**config.mk**
```make
export PLATFORM = ihp-sg13g2
export DESIGN_NAME = load_store_unit
export DESIGN_NICKNAME = d
export VERILOG_FILES = /design/src/rtl/load_store_unit.sv
export SDC_FILE = /design/constraint.sdc
export NUM_CORES = 1
export LEC_CHECK = 0
export ABC_AREA = 1
export BUFFER_PORTS_ARGS = -buffer_cell sg13g2_buf_2
export CORE_ASPECT_RATIO = 0.5
export CORE_MARGIN = 22
export CORE_UTILIZATION = 54
export DETAILED_ROUTE_END_ITERATION = 6
export HOLD_SLACK_MARGIN = 0.02
export PLACE_DENSITY = 0.81
export SYNTH_ARGS = -nofsm -noshare
export SYNTH_HDL_FRONTEND = slang
export SYNTH_SLANG_ARGS = --single-unit
```
**constraint.sdc**
```tcl
create_clock -name CLK -period 3.9 [get_ports CLK]
set_input_delay 0.39 -clock CLK [delete_from_list [all_inputs] [get_ports CLK]]
set_output_delay 0.39 -clock CLK [all_outputs]
set_load 0.01 [all_outputs]
```
**src/rtl/load_store_unit.sv**
```systemverilog
// load_store_unit: turns RISC-V byte/half/word loads and stores into whole-word memory accesses.
// Define MISALIGN_TRAP_EN to flag misaligned halfword/word accesses as errors.
module load_store_unit #(
  parameter int MEM_WORDS = 1024
) (
  input  logic        CLK,
  input  logic        RESET,
  input  logic        req_valid,
  output logic        req_ready,
  input  logic        req_we,
  input  logic [2:0]  req_funct3,
  input  logic [31:0] req_addr,
  input  logic [31:0] req_wdata,
  output logic        resp_valid,
  output logic [31:0] resp_rdata,
  output logic        resp_err,
  output logic [31:0] mem_a,
  output logic [31:0] mem_wd,
  output logic        mem_we,
  input  logic [31:0] mem_rd
);
  typedef enum logic [1:0] {IDLE, ACCESS, WRITE, RESP} state_t;
  state_t      r_state, w_next;
  logic [31:0] r_addr, r_wdata, r_merged, r_rdata;
  logic [2:0]  r_f3;
  logic        r_we, r_err;
  logic        w_f3_bad, w_oor, w_mis, w_bad, w_sub;
  logic [4:0]  w_lane;
  logic [31:0] w_sh, w_load, w_merged;
  logic [7:0]  w_b;
  logic [15:0] w_h;
  assign w_f3_bad = r_we ? (r_f3 > 3'd2) : (r_f3 == 3'b011 || r_f3[2:1] == 2'b11);
  assign w_oor    = r_addr[31:2] >= 30'(MEM_WORDS);
`ifdef MISALIGN_TRAP_EN
  assign w_mis = (r_f3[1:0] == 2'b01 && r_addr[0]) || (r_f3[1:0] == 2'b10 && r_addr[1:0] != 2'b00);
`else
  assign w_mis = 1'b0;
`endif
  assign w_bad  = w_f3_bad || w_oor || w_mis;
  assign w_sub  = r_f3[1:0] != 2'b10;
  assign w_lane = {r_addr[1:0], 3'b000};
  assign w_sh   = mem_rd >> w_lane;
  assign w_b    = w_sh[7:0];
  assign w_h    = r_addr[1] ? mem_rd[31:16] : mem_rd[15:0];
  assign w_load = r_f3[1:0] == 2'b00 ? {{24{w_b[7] & ~r_f3[2]}}, w_b} :
                  r_f3[1:0] == 2'b01 ? {{16{w_h[15] & ~r_f3[2]}}, w_h} : mem_rd;
  // Sub-word store: splice the new byte/halfword into the word just read.
  assign w_merged = r_f3[0] ? (r_addr[1] ? {r_wdata[15:0], mem_rd[15:0]} : {mem_rd[31:16], r_wdata[15:0]})
                            : (mem_rd & ~(32'hFF << w_lane)) | ({24'b0, r_wdata[7:0]} << w_lane);
  always_comb begin
    w_next = r_state;
    w_next = r_state == IDLE   ? (req_valid ? ACCESS : IDLE) :
             r_state == ACCESS ? ((r_we && !w_bad && w_sub) ? WRITE : RESP) :
             r_state == WRITE  ? RESP : IDLE;
  end
  always_ff @(posedge CLK or posedge RESET) begin
    if (RESET) begin
      r_state  <= IDLE;
      r_addr   <= '0;
      r_wdata  <= '0;
      r_f3     <= '0;
      r_we     <= 1'b0;
      r_merged <= '0;
      r_rdata  <= '0;
      r_err    <= 1'b0;
    end else begin
      r_state <= w_next;
      if (r_state == IDLE && req_valid) begin
        r_addr  <= req_addr;
        r_wdata <= req_wdata;
        r_f3    <= req_funct3;
        r_we    <= req_we;
      end
      if (r_state == ACCESS) begin
        r_err    <= w_bad;
        r_rdata  <= (w_bad || r_we) ? 32'b0 : w_load;
        r_merged <= w_merged;
      end
    end
  end
  assign req_ready  = r_state == IDLE;
  assign resp_valid = r_state == RESP;
  assign resp_rdata = r_rdata;
  assign resp_err   = r_err;
  assign mem_a      = {r_addr[31:2], 2'b00};
  assign mem_we     = r_state == WRITE || (r_state == ACCESS && r_we && !w_bad && !w_sub);
  assign mem_wd     = r_state == WRITE ? r_merged : (mem_we ? r_wdata : 32'b0);
endmodule

```
# Word-level counts from Yosys, hierarchy flattened
# Index checks and enable logic that the tools add are counted.
dict set report op_classes {
  magnitude_cmp 2
  n_eq_ne 7
  shift 3
  n_mux 14
  n_bitwise 6
  reduce_logical 14
}
# cell count
set op_table {}
lappend op_table {{$mux W32} 7}
lappend op_table {{$and A32 B32 Y32} 1}
lappend op_table {{$not A32 Y32} 1}
lappend op_table {{$or A32 B32 Y32} 1}
lappend op_table {{$shl A8 B5 Y32} 1}
lappend op_table {{$shl A8 B5 Y32 const A} 1}
lappend op_table {{$shr A32 B5 Y8} 1}
lappend op_table {{$ge A30 B11 Y1 const B} 1}
lappend op_table {{$mux W16} 1}
lappend op_table {{$eq A2 B2 Y1 const B} 3}
lappend op_table {{$logic_and A1 B1 Y1} 6}
lappend op_table {{$mux W2} 3}
lappend op_table {{$eq A2 B1 Y1 const B} 2}
lappend op_table {{$logic_not A2 Y1} 2}
lappend op_table {{$logic_or A1 B1 Y1} 4}
lappend op_table {{$eq A3 B2 Y1 const B} 1}
lappend op_table {{$gt A3 B2 Y1 const B} 1}
lappend op_table {{$mux W1} 3}
lappend op_table {{$and A1 B1 Y1} 2}
lappend op_table {{$logic_not A1 Y1} 2}
lappend op_table {{$ne A2 B2 Y1 const B} 1}
lappend op_table {{$not A1 Y1} 1}
dict set report word_totals {
  register_bits 135
  in_bits 103
  out_inout_bits 100
  word_cells 54
}

# Longest topological paths before layout
dict set report logic_depth {
  depth_word 10
  mapped_depth 12
  mapped_depth_nobuf 9
}

# Worst setup path before layout
# OpenSTA, ideal clock, no wires.
dict set report synth_path {
  path_type {register to output}
  start {register r_f3[0]}
  end {output mem_wd[10]}
  t_arrival_ps 862
  required_time_ps 3510
  slack_ps 2648
  path_stages_with_launch 10
  path_buffers 2
  path_cell_list {dfrbpq_1 > buf_8 > inv_8 > a21oi_2 > nor3_2 > nand2_2 > nor2_1 > nand2_2 > buf_4 > a21oi_1}
}
dict set report synth_between {
  elab_chain_cells 10
  word_cells_on_any_way 13
  classes_between {order compare: 1; eq/ne: 2; mux: 3; reduce/logical: 7}
}
# element line
set synth_lines {}
lappend synth_lines {{start: declaration} 25} ;# logic [2:0] r_f3;
lappend synth_lines {{start signal: assignment} 71} ;# r_f3 <= req_funct3;
lappend synth_lines {{branches (longest 6 deep; another with $gt A3 B2 Y1)} n/a}
lappend synth_lines {{$logic_and A1 B1 Y1 (*)} 86} ;# assign mem_we = r_state == WRITE || (r_state == ACCESS && r_we && !w_bad && !w_sub);
lappend synth_lines {{$logic_or A1 B1 Y1 (*)} 86}
lappend synth_lines {{$mux W32 (*) (2 in a row)} 87} ;# assign mem_wd = r_state == WRITE ? r_merged : (mem_we ? r_wdata : 32'b0);
lappend synth_lines {{end: declaration} 18} ;# output logic [31:0] mem_wd,
# Mark *: on every way between the ends.

# Final worst setup path
dict set report layout_path {
  start {register r_f3[0]}
  end {output mem_wd[14]}
}
# The elaborated chain is that of the path after synthesis.

==> qor.yml <==
cp.arrival_ns: 1.99
antenna_found_initial: 0
cts_root_buf: "buf_8"
ant_nets: 0
reg2reg_slack_ns: 1.98
fmax_mhz: 419
via_count: 7276
ys_warn_count: 1
slew_headroom_pct: 88.9
hold_violations: 0
nets: 1260
clk_path_buf_depth: 3
critPathRequiredTime_ns: 3.51
synth_cells: 901
period_share_pct: 61.1
reg2reg_depth: 13
port_buffers: 200
drv_fanout: 1
synth.distinct_cells: 28
critPathKind: "flop to primary output"
grt_pass1_wl_um: 50700
initial_utilization_pct: 55.3
syn_to_final_growth_pct: 23.4
tns_ns: 0
post-route-util_pct: 68.3
taps: 0
cp_max_fo: 8
drive_above_1_share_pct: 28.4
violations: "fanout limit"
holdWs_ns: 0.205
drc_errors: 0
min_path_cells: 3
maxSlewViolCount: 0
postCtsResizedCells: 0
hp-class: "primary input to flop"
p_per_area_nw_per_um2: 382
io_pins: 203
die_width_um: 268
clk_pin_slew_ns: 0.03
syn_area_per_cell_um2: 15.1
rsz0062_at_grt: "false"
die_h_um: 156
routedWlPerCell_um: 29.4
grt_pass1_vias: 7093
grt-ovfl-total: 0
post-route-min-period_ns: 2.38
grt_start_max_net_pins: 17
cts_sinks: 135
maxCapViolCount: 0
routabilityCongestion: 0.535
drt_first_pass_iters: 5
ir_drop_mv: 5.30
dp_hpwl_um: 26900
via_per_inst: 6.26
critPathCaptureType: "primary output"
clock_latency_ns: 0.36
synth_area_leaders: "dfrbpq_1 (49%), a21oi_1 (11%), mux2_1 (5.7%)"
coreArea_um2: 24600
drt_wl_total_um: 34200
cts_buffers: 49
startpoint_type: "flop"
diodes: 0
cts_setup_buffers: 0
drt_iter0_markers: 502
clock_skew_ns: 0.00477
setup_viol: 0
synth_area_leader_cell: "dfrbpq_1"
row_count: 29
fp.dieArea_um2: 41900
ys_seq_area_share_pct: 48.6
synth_top_area_share_pct: 48.6
tightest_slew_ns: 0.278
cts_tree: "built"
leakagePower_nw: 619
htreeDepth: 5
synthesis.area_um2: 13600
holdBufCountCts: 0
grt_usage_pct: 10.5
status: "finished with violations"
ys_seq_elements: 135
[Yosys cell counts (all sizes together)]
cell type  count
buf           95
a21oi        167
nor4           1
o21ai         65
nor2b          2
nand2b         2
nand2        147
a22oi         20
inv           87
mux2          43
nor3          23
and3           1
tielo          1
nand3         22
nand4          2
dfrbpq       135
nor2          88
[stage by stage]
stage	setup slack, ns	power [W]	instances	instance area (um2)
after floorplan	0.996	0.00409	902	13600
final	1.52	0.00641	1162	16800
after detailed placement	1.91	0.00464	1106	15200
after global placement	2.01	0.00457	1106	15200
after global routing	1.36	0.00671	1162	16800
after CTS	1.53	0.00640	1162	16800
[worst paths after layout]
check | start | to
min in group asynchronous | RESET | resp_rdata[19]
max reg2reg | r_addr[1] | resp_rdata[23]
max | r_f3[0] | mem_wd[14]
min reg2reg | r_merged[11] | r_merged[11]
min | req_funct3[2] | r_f3[2]
max in group asynchronous | RESET | r_state[0]
[state kept, by name (all words and copies together) (netlist names)]
signal and flops:
r_addr 32, r_merged 32, r_wdata 32, resp_rdata 32
r_f3 3, r_state 2, r_we 1, resp_err 1
[cell families after synthesis]
logic type	Yosys count	share of synthesized area (%)
mux	43	5.74
simple gates	288	18.1
other cells	1	0.0534
buf+inv	182	10.4
compound gates	252	17.2
flops	135	48.6
[area by class of cell]
| cell class | count | area (um2) |
|---|---|---|
| multi-input cells | 583 | 5570 |
| flip-flops and latches | 135 | 6610 |
| clock buffers | 49 | 1500 |
| repair buffers | 299 | 2530 |
| clock inverters | 7 | 38.1 |
| inverters | 87 | 510 |
| tie cells | 2 | 14.5 |
| fillers | 1160 | 7790 |
[placed cells by master (no fill, tap or decap), types with 43 or more instances in the layout]
cell type	instances
dfrbpq_1	135
o21ai_1	65
nand2_2	58
buf_1	98
a21oi_1	165
inv_1	84
mux2_1	43
buf_2	201
nand2_1	89
nor2_1	82
[layer usage]
metal / vias up / wire length (um) / GRT usage [%]
Metal1: 3573 / - / -
Metal2: 3338 / 18300 / 28.1
Metal3: 359 / 13400 / 14.8
Metal4: 6 / 2440 / 1.03
Metal5: - / 40 / 0
[worst max-delay path: stages, from the launching register on]
cell and delay (ns):
dfrbpq_1 0.28, inv_8 0.04, buf_1 0.18, nand3_1 0.15
nor2_1 0.10, nand2_2 0.14, buf_1 0.16, buf_1 0.19
buf_1 0.18, a21oi_1 0.10, buf_2 0.10
[report_power, final]
group | internal (W) | total (W) | switching (W)
Combinational | 0.000725 | 0.00188 | 0.00116
Clock | 0.00122 | 0.00173 | 0.000508
Sequential | 0.00258 | 0.00280 | 0.000221
Note: power is estimated with default switching activity, not from simulation.
